[config.mk]
export PLATFORM = ihp-sg13g2
export DESIGN_NAME = pipe_stage_reg
export DESIGN_NICKNAME = d
export VERILOG_FILES = /design/src/rtl/pipe_stage_reg.sv
export SDC_FILE = /design/constraint.sdc
export NUM_CORES = 1
export LEC_CHECK = 0
export BUFFER_PORTS_ARGS = -buffer_cell sg13g2_buf_2
export CAP_MARGIN = 20
export CELL_PAD_IN_SITES_DETAIL_PLACEMENT = 1
export CELL_PAD_IN_SITES_GLOBAL_PLACEMENT = 1
export CORE_AREA = 24 24 378 293
export DETAILED_ROUTE_END_ITERATION = 10
export DIE_AREA = 0 0 402 317
export HOLD_SLACK_MARGIN = 0.1
export PLACE_DENSITY_LB_ADDON = 0.1
export SLEW_MARGIN = 30
export SYNTH_ARGS = -nofsm -noshare
export SYNTH_HDL_FRONTEND = slang
export SYNTH_SLANG_ARGS = --single-unit
[constraint.sdc]
create_clock -name clk -period 1.5 [get_ports clk]
set_input_delay 0.15 -clock clk [delete_from_list [all_inputs] [get_ports clk]]
set_output_delay 0.15 -clock clk [all_outputs]
set_load 0.005 [all_outputs]
[src/rtl/pipe_stage_reg.sv]
// Elastic pipeline register with a 2-entry skid buffer, synchronous flush to a
// bubble encoding, and a saturating count of cycles with no valid output.
module pipe_stage_reg #(
  parameter int                DATA_W         = 160,
  parameter int                CTRL_W         = 12,
  parameter logic [CTRL_W-1:0] CTRL_BUBBLE    = 12'h004,
  parameter bit                CLEAR_ON_FLUSH = 1'b1,
  parameter int                CNT_W          = 16
) (
  input  logic              clk,
  input  logic              rst_n,
  input  logic              flush,
  input  logic              in_valid,
  output logic              in_ready,
  input  logic [CTRL_W-1:0] in_ctrl,
  input  logic [DATA_W-1:0] in_data,
  output logic              out_valid,
  input  logic              out_ready,
  output logic [CTRL_W-1:0] out_ctrl,
  output logic [DATA_W-1:0] out_data,
  output logic [1:0]        occupancy,
  input  logic              cnt_clr,
  output logic [CNT_W-1:0]  bubble_cnt
);

  logic              main_valid_r;
  logic [CTRL_W-1:0] main_ctrl_r;
  logic [DATA_W-1:0] main_data_r;
  logic              skid_valid_r;
  logic [CTRL_W-1:0] skid_ctrl_r;
  logic [DATA_W-1:0] skid_data_r;
  logic [CNT_W-1:0]  bubble_cnt_r;
  logic              in_fire_s;
  logic              out_fire_s;

  // in_ready depends only on stored state, so there is no path from out_ready.
  assign in_ready   = ~skid_valid_r;
  assign in_fire_s  = in_valid & ~skid_valid_r;
  assign out_fire_s = main_valid_r & out_ready;

  assign out_valid  = main_valid_r;
  assign out_ctrl   = main_valid_r ? main_ctrl_r : CTRL_BUBBLE;
  assign out_data   = main_data_r;
  assign occupancy  = {main_valid_r & skid_valid_r, main_valid_r ^ skid_valid_r};
  assign bubble_cnt = bubble_cnt_r;

  // Entry storage: head (main) and skid slots, with flush taking priority.
  always_ff @(posedge clk or negedge rst_n) begin
    if (!rst_n) begin
      main_valid_r <= 1'b0;
      main_ctrl_r  <= {CTRL_W{1'b0}};
      main_data_r  <= {DATA_W{1'b0}};
      skid_valid_r <= 1'b0;
      skid_ctrl_r  <= {CTRL_W{1'b0}};
      skid_data_r  <= {DATA_W{1'b0}};
    end else if (flush) begin
      main_valid_r <= 1'b0;
      skid_valid_r <= 1'b0;
      if (CLEAR_ON_FLUSH) begin
        main_ctrl_r <= {CTRL_W{1'b0}};
        main_data_r <= {DATA_W{1'b0}};
        skid_ctrl_r <= {CTRL_W{1'b0}};
        skid_data_r <= {DATA_W{1'b0}};
      end
    end else begin
      case ({main_valid_r, skid_valid_r})
        2'b00: begin
          if (in_fire_s) begin
            main_valid_r <= 1'b1;
            main_ctrl_r  <= in_ctrl;
            main_data_r  <= in_data;
          end
        end
        2'b10: begin
          if (in_fire_s && out_fire_s) begin
            main_ctrl_r <= in_ctrl;
            main_data_r <= in_data;
          end else if (in_fire_s) begin
            skid_valid_r <= 1'b1;
            skid_ctrl_r  <= in_ctrl;
            skid_data_r  <= in_data;
          end else if (out_fire_s) begin
            main_valid_r <= 1'b0;
          end
        end
        2'b11: begin
          if (out_fire_s) begin
            main_ctrl_r  <= skid_ctrl_r;
            main_data_r  <= skid_data_r;
            skid_valid_r <= 1'b0;
          end
        end
        default: begin
          // Skid valid without a head cannot occur; recover to empty.
          main_valid_r <= 1'b0;
          skid_valid_r <= 1'b0;
        end
      endcase
    end
  end

  // Saturating count of edges with no valid head; clear wins over increment.
  always_ff @(posedge clk or negedge rst_n) begin
    if (!rst_n) begin
      bubble_cnt_r <= {CNT_W{1'b0}};
    end else if (cnt_clr) begin
      bubble_cnt_r <= {CNT_W{1'b0}};
    end else if (!main_valid_r && (bubble_cnt_r != {CNT_W{1'b1}})) begin
      bubble_cnt_r <= bubble_cnt_r + {{(CNT_W-1){1'b0}}, 1'b1};
    end
  end

endmodule

=== Yosys cells after proc, flatten, opt, wreduce, memory -nomap -nowiden ===
Index checks and enable logic that the tools add are counted.
Widths: inputs -> output; s select.

* Bits in registers: 362
* Bits of input ports: 178
* Output and inout port bits: 192
* Logic and storage cells: 66

* Add/subtract/negate cells: 1
* Equal/unequal tests: 13
* Muxes and demuxes: 28
* Bitwise logic cells: 5
* Reductions and logical operators: 12

{| class="wikitable"
|+ Operator list
! operator !! count
|-
| $mux 160 || 7
|-
| $pmux 160 s3 || 1
|-
| $mux 12 || 8
|-
| $pmux 12 s3 || 1
|-
| $mux 16 || 2
|-
| $ne 3x3->1 const B || 7
|-
| $add 16x1->16 const B || 1
|-
| $ne 16x16->1 const B || 1
|-
| $reduce_and 4->1 || 2
|-
| $mux 1 || 7
|-
| $ne 2x2->1 const B || 3
|-
| $pmux 1 s3 || 2
|-
| $reduce_bool 2->1 || 3
|-
| $reduce_and 5->1 || 1
|-
| $eq 2x2->1 const B || 2
|-
| $reduce_bool 4->1 || 1
|-
| $and 1x1->1 || 3
|-
| $reduce_and 3->1 || 1
|-
| $logic_and 1x1->1 || 2
|-
| $logic_not 2->1 || 1
|-
| $logic_not 1->1 || 1
|-
| $not 1->1 || 1
|-
| $xor 1x1->1 || 1
|}

=== Longest topological paths before layout ===
Gate-level depths: netlist of run 1.

* Depth in word-level cells: 6
* Gate-level depth with buffers: 8
* Depth with buffers taken out: 5

=== Worst setup path after synthesis of run 1 ===
Ideal clock, no wire load.

* Kind: reg-to-reg
* From: register main_valid_r (netlist: out_valid)
* To: register bubble_cnt_r[13] (netlist: bubble_cnt[13])
* Setup time: 122 ps
* Arrival time: 969 ps
* Data required time: 1378 ps
* Setup slack: 409 ps
* Cell stages (with the launch flop): 7
* Path buffers: 2
* Clock period less this slack: 1091 ps
* Cells stage by stage: dfrbpq_1 -> buf_16 -> nand3b_1 -> buf_4 -> nor3_2 -> and4_2 -> mux2_1

* Cells in the longest elaborated chain, start to end: 3

{| class="wikitable"
|+ RTL lines
! element !! line !! text
|-
| start: declaration || 26 || <nowiki>logic main_valid_r;</nowiki>
|-
| start signal: assignment || 50 || <nowiki>main_valid_r <= 1'b0;</nowiki>
|-
| start signal: assignment || 57 || <nowiki>main_valid_r <= 1'b0;</nowiki>
|-
| start signal: assignment || 69 || <nowiki>main_valid_r <= 1'b1;</nowiki>
|-
| $logic_not 1->1 || 108 || <nowiki>end else if (!main_valid_r && (bubble_cnt_r != {CNT_W{1'b1}})) begin</nowiki>
|-
| $logic_and 1x1->1 || 108 ||
|-
| $reduce_bool 2->1 (no source line) || -- ||
|-
| end signal: assignment || 105 || <nowiki>bubble_cnt_r <= {CNT_W{1'b0}};</nowiki>
|-
| end signal: assignment || 107 || <nowiki>bubble_cnt_r <= {CNT_W{1'b0}};</nowiki>
|-
| end signal: assignment || 109 || <nowiki>bubble_cnt_r <= bubble_cnt_r + {{(CNT_W-1){1'b0}}, 1'b1};</nowiki>
|-
| end: declaration || 32 || <nowiki>logic [CNT_W-1:0] bubble_cnt_r;</nowiki>
|}

Every way passes these cells.
A chain may end at the register's enable or synchronous reset.

=== Worst setup path after layout of run 1 ===
* From: input out_ready
* To: register main_data_r[27] (netlist: out_data[27])

* Cells in the longest elaborated chain, start to end: 4
* Elaborated cells between the ends (all ways): 5
* Those cells by class: eq/ne: 2; bitwise: 1; reduce/logical: 2

{| class="wikitable"
|+ RTL lines
! element !! line !! text
|-
| start: declaration || 18 || <nowiki>input logic out_ready,</nowiki>
|-
| $and 1x1->1 (*) || 39 || <nowiki>assign out_fire_s = main_valid_r & out_ready;</nowiki>
|-
| $logic_and 1x1->1 || 75 || <nowiki>if (in_fire_s && out_fire_s) begin</nowiki>
|-
| $ne 3x3->1 (no source line) || -- ||
|-
| $reduce_and 4->1 (no source line) (*) || -- ||
|-
| end signal: assignment || 52 || <nowiki>main_data_r <= {DATA_W{1'b0}};</nowiki>
|-
| end signal: assignment || 71 || <nowiki>main_data_r <= in_data;</nowiki>
|-
| end signal: assignment || 77 || <nowiki>main_data_r <= in_data;</nowiki>
|-
| end: declaration || 28 || <nowiki>logic [DATA_W-1:0] main_data_r;</nowiki>
|}

Every way passes the cells marked *; elsewhere a longest branch is shown, timed or not.

==> results of run 1 <==
==> Yosys cell counts (all sizes together) <==
cell type  instances  area (sq um)
or3                1          14.5
nor3              10          98.0
nor4               2          43.5
and4               3          47.2
nand3              5          45.4
mux2             178          3230
nand3b             1          12.7
nor2b             10          90.7
nand4              3          32.7
inv                8          43.5
o21ai            176          1600
or2                1          9.07
nand2b           174          1580
buf              143          1400
xor2               1          14.5
dfrbpq           362         17700
and2              12           109
a21oi            185          1680
nor2              14           105
nand2            520          3780
==> cells by family after synthesis <==
kind of cell	count (synthesis)	share of synthesized area [%]
xor gates and xnor gates	1	0.0458
muxes	178	10.2
and+or+nand+nor	756	18.8
DFF	362	56.0
AOI/OAI and AO/OA	361	10.4
buffers and inverters	151	4.54
==> per-layer routing <==
metal,global-route usage [%],up-vias
Metal1,-,7825
Metal2,21.9,7004
Metal3,13.0,102
Metal4,0.0778,0
Metal5,0,-
==> stage by stage <==
stage	hold slack, ns	power, mW	util (%)	setup slack (ns)
5_1_grt	0.196	26.0	44.7	0.00723
6_report	0.212	25.3	44.7	0.0912
2_1_floorplan	0.247	15.3	-	0.409
3_3_place_gp	0.271	16.4	38.8	0.152
4_1_cts	0.186	25.4	44.7	0.00617
3_5_place_dp	0.276	16.5	38.8	0.0275
==> power groups by stage <==
stage          sequential, mW  clock, mW  combinational [mW]
6_report                 14.3       8.65                2.31
3_3_place_gp             14.4          0                2.03
2_1_floorplan            14.3          0               0.978
5_1_grt                  14.4       9.09                2.56
3_5_place_dp             14.4          0                2.06
4_1_cts                  14.3       8.75                2.35
==> critical path, cell delays in order <==
cell	delay, ns
dlygate4sd3_1	0.39
buf_2	0.10
nand2b_1	0.10
a21oi_1	0.17
buf_8	0.15
buf_8	0.09
buf_2	0.08
buf_2	0.14
mux2_1	0.19
==> flip-flops by register name, summed over array words and instances, names as in the netlist <==
signal and flops:
bubble_cnt 16, main_ctrl_r 12, out_data 160, out_valid 1
skid_ctrl_r 12, skid_data_r 160, skid_valid_r 1
==> final timing paths <==
| path | start | to | slack, ns | depth (start not counted) |
|---|---|---|---|---|
| worst min-delay path | rst_n | out_data[11]$_DFFE_PN0P_ | 0.21 | 1 |
| min in group clk | skid_data_r[43]$_DFFE_PN0P_ | skid_data_r[43]$_DFFE_PN0P_ | 0.28 | 2 |
| worst max register to register | skid_valid_r$_DFFE_PN0P_ | out_data[27]$_DFFE_PN0P_ | 0.12 | 8 |
| worst min register to register | skid_data_r[43]$_DFFE_PN0P_ | skid_data_r[43]$_DFFE_PN0P_ | 0.28 | 2 |
| worst max-delay path | out_ready | out_data[27]$_DFFE_PN0P_ | 0.09 | 9 |
| max in group asynchronous | rst_n | out_data[91]$_DFFE_PN0P_ | 0.69 | 3 |
==> timing repair <==
| item | 4_1_cts | 5_1_grt |
|---|---|---|
| hold endpoints to repair | 178 | 0 |
| hold buffers | 177 | 0 |
| setup endpoints to repair | 1 | 10 |
| pin swaps | 0 | 0 |
| gates resized for setup | 2 | 2 |
==> final cells by class <==
type / count / area (sq um) / area share [%]
clock buffer: 58 / 2630 / 6.29
inverter: 8 / 43.5 / 0.104
multi-input combinational: 1296 / 12500 / 29.8
sequential: 362 / 17700 / 42.4
timing repair buffer: 857 / 8950 / 21.4
==> flow_summary.ini, run 1 <==
[status]
status = complete, no violations

[sta]
finClkSkew_ns = 0.00852
rsz0062_at_grt = false
drv_fanout = 0
fin_setup_tns_ns = 0
slew_violations = 0
max_freq_ghz = 0.710
post-route-period-util_pct = 93.9
tightest_slew_ns = 0.335
timing.final.crit_period_ns = 1.41
slew_headroom_pct = 86.6
finalHoldViolations = 0
finalSetupViolCount = 0

[worst_setup_path]
startpoint_type = input pin
worstPathRequired_ns = 1.67
crit_type = in -> reg
crit_path_end_kind = flip-flop
cp_max_fo = 8
cp_data_arrival_time_ns = 1.57

[clock_network]
postCtsSetupBuffers = 0
cts-root-buf = buf_16
clk_pin_slew_worst_paths_ns = 0.03
tritoncts = done
clock_latency_ns = 0.29
numCtsBuffers = 55
htree_levels = 3
cts.sinks = 362
clockBufferDepth = 3

[place]
routabilityCongestion = 0.494
io_buffers = 369
dpl_cell_area_sq_um = 36300
dp_hpwl_um = 66900
dp_cells = 2346

[power_and_ir_drop]
p_comb_share_pct = 9.1
power_switching_mw = 4.37
p_per_area_nw_per_um2 = 604
p_leak_nw = 3330
swShare_pct = 17.3
cell_internal_pwr_mw = 20.9
pwr-share-seq_pct = 56.6
clkPwrFrac_pct = 34.2
ir_drop_mv = 16.3

[route]
vias_per_cell = 5.78
metal3_length_um = 34900
drtIter0Drc = 636
first_pass_iters = 4
drc = 0
metal4RoutedLength_um = 1290
wl_metal2_um = 48700
dr.max_layer_used = Metal4
vias = 14900
ant_nets = 0
wl_per_cell_um = 32.9
drt_wl_total_um = 84900

[synthesis]
synth_cell_types = 29
syn-num-nets = 1987
synthCells = 1809
ys_ff_latch = 362
yosys_warnings = 1
syn_avg_cell_area_sq_um = 17.5
synth_seq_area_share_pct = 56.0
synth_area_sq_um = 31700

[cells_and_area]
mostFrequentLayoutCell = nand2_1
syn_to_final_growth_pct = 32.2
fin_nets = 2758
final_cell_mix = nand2_1, buf_2, dfrbpq_1
n_antenna_cell = 0
drive_above_1_share_pct = 20.3
instances_no_fill = 2581
n_fill_cell = 6245
stdcell_area_sq_um = 41800

[floorplan]
die_h_um = 317
core_sq_um = 93600
io_pins = 370
row_count = 70
die_x_um = 402
nWellTaps = 0
start_util_pct = 33.8
die-area_sq_um = 127000

[worst_hold_path]
min_path_type = in -> async

[global_routing]
grt_pass1_vias = 16900
grt_max_degree = 9
grt_first_pass_wirelength_um = 128000
grt.overflow.total = 0
antenna_found_initial = 0
grt_use_total_pct = 8.54

[job]
drv_cap = 0
(Power assumes the default switching activity.)
==> run 2: changes to the inputs <==
- ABC_CLOCK_PERIOD_IN_PS: not set -> 1500
- CORE_AREA: 24 24 378 293 -> 24 24 332 258
- DIE_AREA: 0 0 402 317 -> 0 0 356 282
- PLACE_DENSITY: not set -> 0.89
- PLACE_DENSITY_LB_ADDON: 0.1 -> not set
==> flow_summary.ini, run 2 (synthesis results as in run 1) <==
[floorplan]
die_x_um = 356
core_sq_um = 70900
io_pins = 370
nWellTaps = 0
die-area_sq_um = 100000
row_count = 61
die_h_um = 282
start_util_pct = 44.6

[route]
first_pass_iters = 5
vias = 17200
wl_metal2_um = 57500
drc = 0
drt_wl_total_um = 102000
vias_per_cell = 6.68
wl_per_cell_um = 39.9
drtIter0Drc = 1385
metal3_length_um = 37900
ant_nets = 0
metal4RoutedLength_um = 6980

[worst_setup_path]
cp.buffers_inverters = 5
cp_cell_sequence = buf_2 > dlygate4sd3_1 > nand2b_1 > a21oi_2 > buf_4 > buf_2 > buf_2 > mux2_1
slowest_delay_ns = 0.39
critPathTopFamily = buffers and inverters
worstRegToRegCells = 8
crit_path_end_kind = flip-flop
cp_data_arrival_time_ns = 1.61
cp_max_fo = 8
r2r-end = skid_data_r[139]$_DFFE_PN0P_
critical_path.reg2reg.startpoint = skid_valid_r$_DFFE_PN0P_
startpoint_type = input pin
cp_slowest_cell = dlygate4sd3_1
crit_type = in -> reg
worst_path_most_repeated_cell = buf_2
reg2reg_slack_ns = 0.04
worstPathRequired_ns = 1.65

[clock_network]
clockBufferDepth = 3
cts.sinks = 362
tritoncts = done
clock_latency_ns = 0.28
clk_pin_slew_worst_paths_ns = 0.03
numCtsBuffers = 55
cts-root-buf = buf_16
postCtsSetupBuffers = 0
htree_levels = 3

[global_routing]
grt.overflow.total = 0
grt_use_total_pct = 12.9
grt_first_pass_wirelength_um = 149000
grt_max_degree = 9
grt_pass1_vias = 17600
antenna_found_initial = 0

[cells_and_area]
syn_to_final_growth_pct = 31.8
n_fill_cell = 4445
stdcell_area_sq_um = 41700
multi_input_comb_area_sq_um = 12500
drive_above_1_share_pct = 19.8
final_cell_mix = nand2_1, buf_2, dfrbpq_1
ff_latch_area_sq_um = 17700
fin_nets = 2747
mostFrequentLayoutCell = nand2_1
n_antenna_cell = 0

[sta]
drv_fanout = 0
timing.final.crit_period_ns = 1.46
slew_headroom_pct = 86.6
rsz0062_at_grt = false
finalHoldViolations = 0
max_freq_ghz = 0.686
finClkSkew_ns = 0.00956
finalSetupViolCount = 0
slew_violations = 0
post-route-period-util_pct = 97.1
tightest_slew_ns = 0.337

[worst_hold_path]
min_from = in_data[110]
min_path_type = in -> reg
holdPathEnd = skid_data_r[110]$_DFFE_PN0P_
whs_path_depth = 3

[place]
dp_hpwl_um = 65100
dpl_cell_area_sq_um = 36200
routabilityCongestion = 0.563
io_buffers = 369

[power_and_ir_drop]
power_mw = 25.7
p_per_area_nw_per_um2 = 615
ir_drop_mv = 11.2
p_leak_nw = 1900

[status]
status = complete, no violations

[job]
drv_cap = 0
==> run 2: area by class of cell <==
type | count | share of cell area, %
Inverter | 8 | 0.104
Timing Repair Buffer | 846 | 21.1
Clock buffer | 58 | 6.31
Sequential cell | 362 | 42.5
Multi-Input combinational cell | 1296 | 30.0
==> run 2: metal layers <==
metal | share of wire (%) | global-route usage (%) | up-vias
Metal5 | 0 | 0 | -
Metal3 | 37 | 16.9 | 787
Metal2 | 56 | 35.4 | 8585
Metal1 | - | - | 7804
Metal4 | 6.8 | 1.35 | 0
==> run 2: power breakdown <==
part / internal (mW) / total, mW / switching (mW)
sequential: 14.0 / 14.4 / 0.362
clock: 5.63 / 8.81 / 3.18
combinational: 1.24 / 2.48 / 1.24
total: 20.9 / 25.7 / 4.78
==> run 2: repair_timing <==
| item | CTS | global route |
|---|---|---|
| hold buffers | 174 | 1 |
| hold endpoints to repair | 173 | 1 |
| setup endpoints to repair | 9 | 81 |
| pin swaps | 0 | 1 |
| gates resized for setup | 2 | 11 |
==> run 2: how the worst max path moves through the flow <==
stage | startpoint | endpoint | slack (ns) | cells after the start
6_report | out_ready | out_data[142]$_DFFE_PN0P_ | 0.04 | 8
5_1_grt | out_valid$_DFFE_PN0P_ | skid_data_r[139]$_DFFE_PN0P_ | 0.003 | 8
3_3_place_gp | out_valid$_DFFE_PN0P_ | out_data[91]$_DFFE_PN0P_ | 0.04 | 7
2_1_floorplan | out_valid$_DFFE_PN0P_ | bubble_cnt[13]$_DFFE_PN0P_ | 0.41 | 6
3_5_place_dp | out_valid$_DFFE_PN0P_ | out_data[84]$_DFFE_PN0P_ | -0.009 | 6
4_1_cts | out_valid$_DFFE_PN0P_ | out_data[5]$_DFFE_PN0P_ | 0.001 | 7
==> run 2: per-stage QoR <==
stage               util [%]  instances  setup slack, ns  hold slack (ns)  setup TNS, ns
floorplan                  -       1809            0.409            0.247              0
global placement        51.0       2335           0.0380            0.271              0
detailed placement      51.0       2337         -0.00875            0.276       -0.00875
CTS                     58.8       2569          0.00108            0.101              0
global route            58.8       2570          0.00286            0.114              0
finish                  58.8       2570           0.0428            0.149              0
==> run 2: tightest hold or removal path, stage by stage <==
cell	delay, ns
buf_2	0.08
nand2b_1	0.06
o21ai_1	0.09
==> run 3: changes to the inputs <==
- ABC_AREA: not set -> 1
- CORE_AREA: 24 24 332 258 -> 24 24 327 254
- DIE_AREA: 0 0 356 282 -> 0 0 351 278
- PLACE_DENSITY: 0.89 -> 0.88
- TNS_END_PERCENT: not set -> 10
==> flow_summary.ini, run 3 <==
[synthesis]
synth.top_cell.area_share_pct = 59.2
ys_ff_latch = 362
yosys_warnings = 1
synthCells = 1678
syn-num-nets = 1856
synth_compound_area_share_pct = 11.7
synthXorXnorAreaFrac_pct = 0.0485
syn_avg_cell_area_sq_um = 17.8
synth_comb_area_leader = simple AND/OR/NAND/NOR gates
synth_common_cells = dfrbpq_1, inv_1, nand2_1
synth_cell_types = 19
yosys-top-cells-area = dfrbpq_1, mux2_1, a22oi_1
synth_area_sq_um = 29900
synthSimpleGateAreaFrac_pct = 11.8
synth_area_leader_cell = dfrbpq_1
synth_most_common_cell = dfrbpq_1
synth.area.mux_share_pct = 10.4
synth-main-ff-cell = dfrbpq_1
synth_seq_area_share_pct = 59.2

[place]
dpl_cell_area_sq_um = 35100
dp_hpwl_um = 64000
io_buffers = 369
routabilityCongestion = 0.585
dp_slack_ns = -0.0717

[worst_setup_path]
worstPathRequired_ns = 1.65
crit_path_end_kind = flip-flop
startpoint_type = flip-flop
cp_data_arrival_time_ns = 1.94
crit_type = reg -> reg
cp_max_fo = 8

[clock_network]
numCtsBuffers = 55
cts.sinks = 362
clockBufferDepth = 3
cts-root-buf = buf_16
htree_levels = 3
clk_pin_slew_worst_paths_ns = 0.03
tritoncts = done
clock_latency_ns = 0.28

[sta]
finClkSkew_ns = 0.0132
timing.final.crit_period_ns = 1.79
max_freq_ghz = 0.558
finalHoldViolations = 0
finalSetupViolCount = 16
slew_violations = 0
slew_headroom_pct = 88.5
rsz0062_at_grt = true
finalWorstSetupSlack_ns = -0.293
post-route-period-util_pct = 120
drv_fanout = 0
tightest_slew_ns = 0.287

[route]
drc = 0
first_pass_iters = 5
drt_wl_total_um = 95200
vias = 16000
vias_per_cell = 6.52
drtIter0Drc = 1013
wl_per_cell_um = 38.9
ant_nets = 0

[power_and_ir_drop]
cell_internal_pwr_mw = 23.4
p_comb_share_pct = 15.9
swShare_pct = 21.0
p_per_area_nw_per_um2 = 731
p_leak_nw = 1840
power_switching_mw = 6.23
ir_drop_mv = 15.0
clkPwrFrac_pct = 29.3
pwr-share-seq_pct = 54.7

[global_routing]
grt_first_pass_wirelength_um = 138000
grt_use_total_pct = 12.3
grt_pass1_vias = 16600
grt_max_degree = 9
grt.overflow.total = 0
antenna_found_initial = 1

[cells_and_area]
stdcell_area_sq_um = 40500
syn_to_final_growth_pct = 35.3
mostFrequentLayoutCell = buf_2
final_cell_mix = buf_2, dfrbpq_1, inv_1
drive_above_1_share_pct = 23.5
fin_nets = 2625

[worst_hold_path]
min_path_type = in -> reg

[floorplan]
nWellTaps = 0
die_h_um = 278
row_count = 60
die_x_um = 351
io_pins = 370
start_util_pct = 43.6
die-area_sq_um = 97600
core_sq_um = 68700

[status]
status = complete, but fails checks
violations = setup timing

[job]
drv_cap = 0
[run 3: cell types whose count changed after synthesis, sizes merged, moves of 12 or more]
cell | previous run | this run
a22oi | 0 | 173
nor2 | 14 | 196
and2 | 12 | 0
o21ai | 176 | 5
nand3 | 5 | 17
nand2b | 174 | 1
buf | 143 | 122
nand2 | 520 | 225
inv | 8 | 208
[run 3: area by class of cell]
cell class	count	area (sq um)
Timing Repair Buffer	834	8790
Clock buffer	58	2630
Fill cell	4298	28200
Multi-Input combinational cell	986	10200
Inverter	208	1130
Antenna cell	1	5.44
Sequential cell	362	17700
[run 3: path summary, 6_finish.rpt]
kind / from / endpoint / slack [ns] / cells past startpoint
max: bubble_cnt[0]$_DFFE_PN0P_ / bubble_cnt[3]$_DFFE_PN0P_ / -0.29 / 11
min: out_ready / skid_valid_r$_DFFE_PN0P_ / 0.13 / 4
max reg2reg: bubble_cnt[0]$_DFFE_PN0P_ / bubble_cnt[3]$_DFFE_PN0P_ / -0.29 / 11
min reg2reg: skid_data_r[102]$_DFFE_PN0P_ / skid_data_r[102]$_DFFE_PN0P_ / 0.30 / 2
max in group asynchronous: rst_n / skid_data_r[139]$_DFFE_PN0P_ / 0.48 / 5
min in group asynchronous: rst_n / out_data[118]$_DFFE_PN0P_ / 0.32 / 2
[run 3: kinds of logic (layout without fill, tap and decap cells)]
family	count (synthesis)	in the layout
XOR/XNOR	1	1
other	0	1
multiplexers	171	171
AND/OR/NAND/NOR	461	461
AO/OA/AOI/OAI	353	353
buffers and inverters	330	1100
flip-flops	362	362
[run 3: layer usage]
| layer | routed length, um | vias up | global-route usage [%] |
|---|---|---|---|
| Metal5 | 30 | - | 0 |
| Metal4 | 4410 | 10 | 0.396 |
| Metal3 | 38300 | 596 | 17.7 |
| Metal2 | 52400 | 7952 | 32.7 |
| Metal1 | - | 7421 | - |
[run 3: metrics by stage]
step / std cells / TNS (ns) / hold WS [ns] / power [mW] / util [%]
floorplan: 1678 / -1.38 / 0.247 / 18.0 / -
global placement: 2221 / 0 / 0.288 / 20.1 / 51.1
detailed placement: 2224 / -0.788 / 0.289 / 20.4 / 51.2
CTS: 2441 / -0.0708 / 0.100 / 29.2 / 58.7
global route: 2449 / -5.73 / 0.113 / 30.5 / 59.0
finish: 2449 / -3.83 / 0.133 / 29.6 / 59.0
[run 3: power groups by stage]
stage	Sequential [mW]	Clock [mW]	Combinational [mW]
detailed placement	16.2	0	4.23
CTS	16.1	8.55	4.54
global placement	16.1	0	3.99
global route	16.3	9.02	5.11
floorplan	16.0	0	2.09
finish	16.2	8.68	4.72
[run 3: what timing repair did]
action	in CTS	in global routing
setup endpoints to repair	34	220
setup buffers	5	8
endpoints found under the hold margin	155	0
resized for setup	6	29
pin swaps	1	9
hold buffers	154	0
[run 3: worst max-delay path, stage by stage (launching register included)]
cell      delay, ns
dfrbpq_2       0.19
nand2_2        0.06
nor3_2         0.11
nand4_1        0.17
nor3_2         0.14
nand4_1        0.18
nor3_2         0.15
nand3_1        0.18
nand2_2        0.13
buf_8          0.11
nand3_1        0.13
nand2_2        0.11
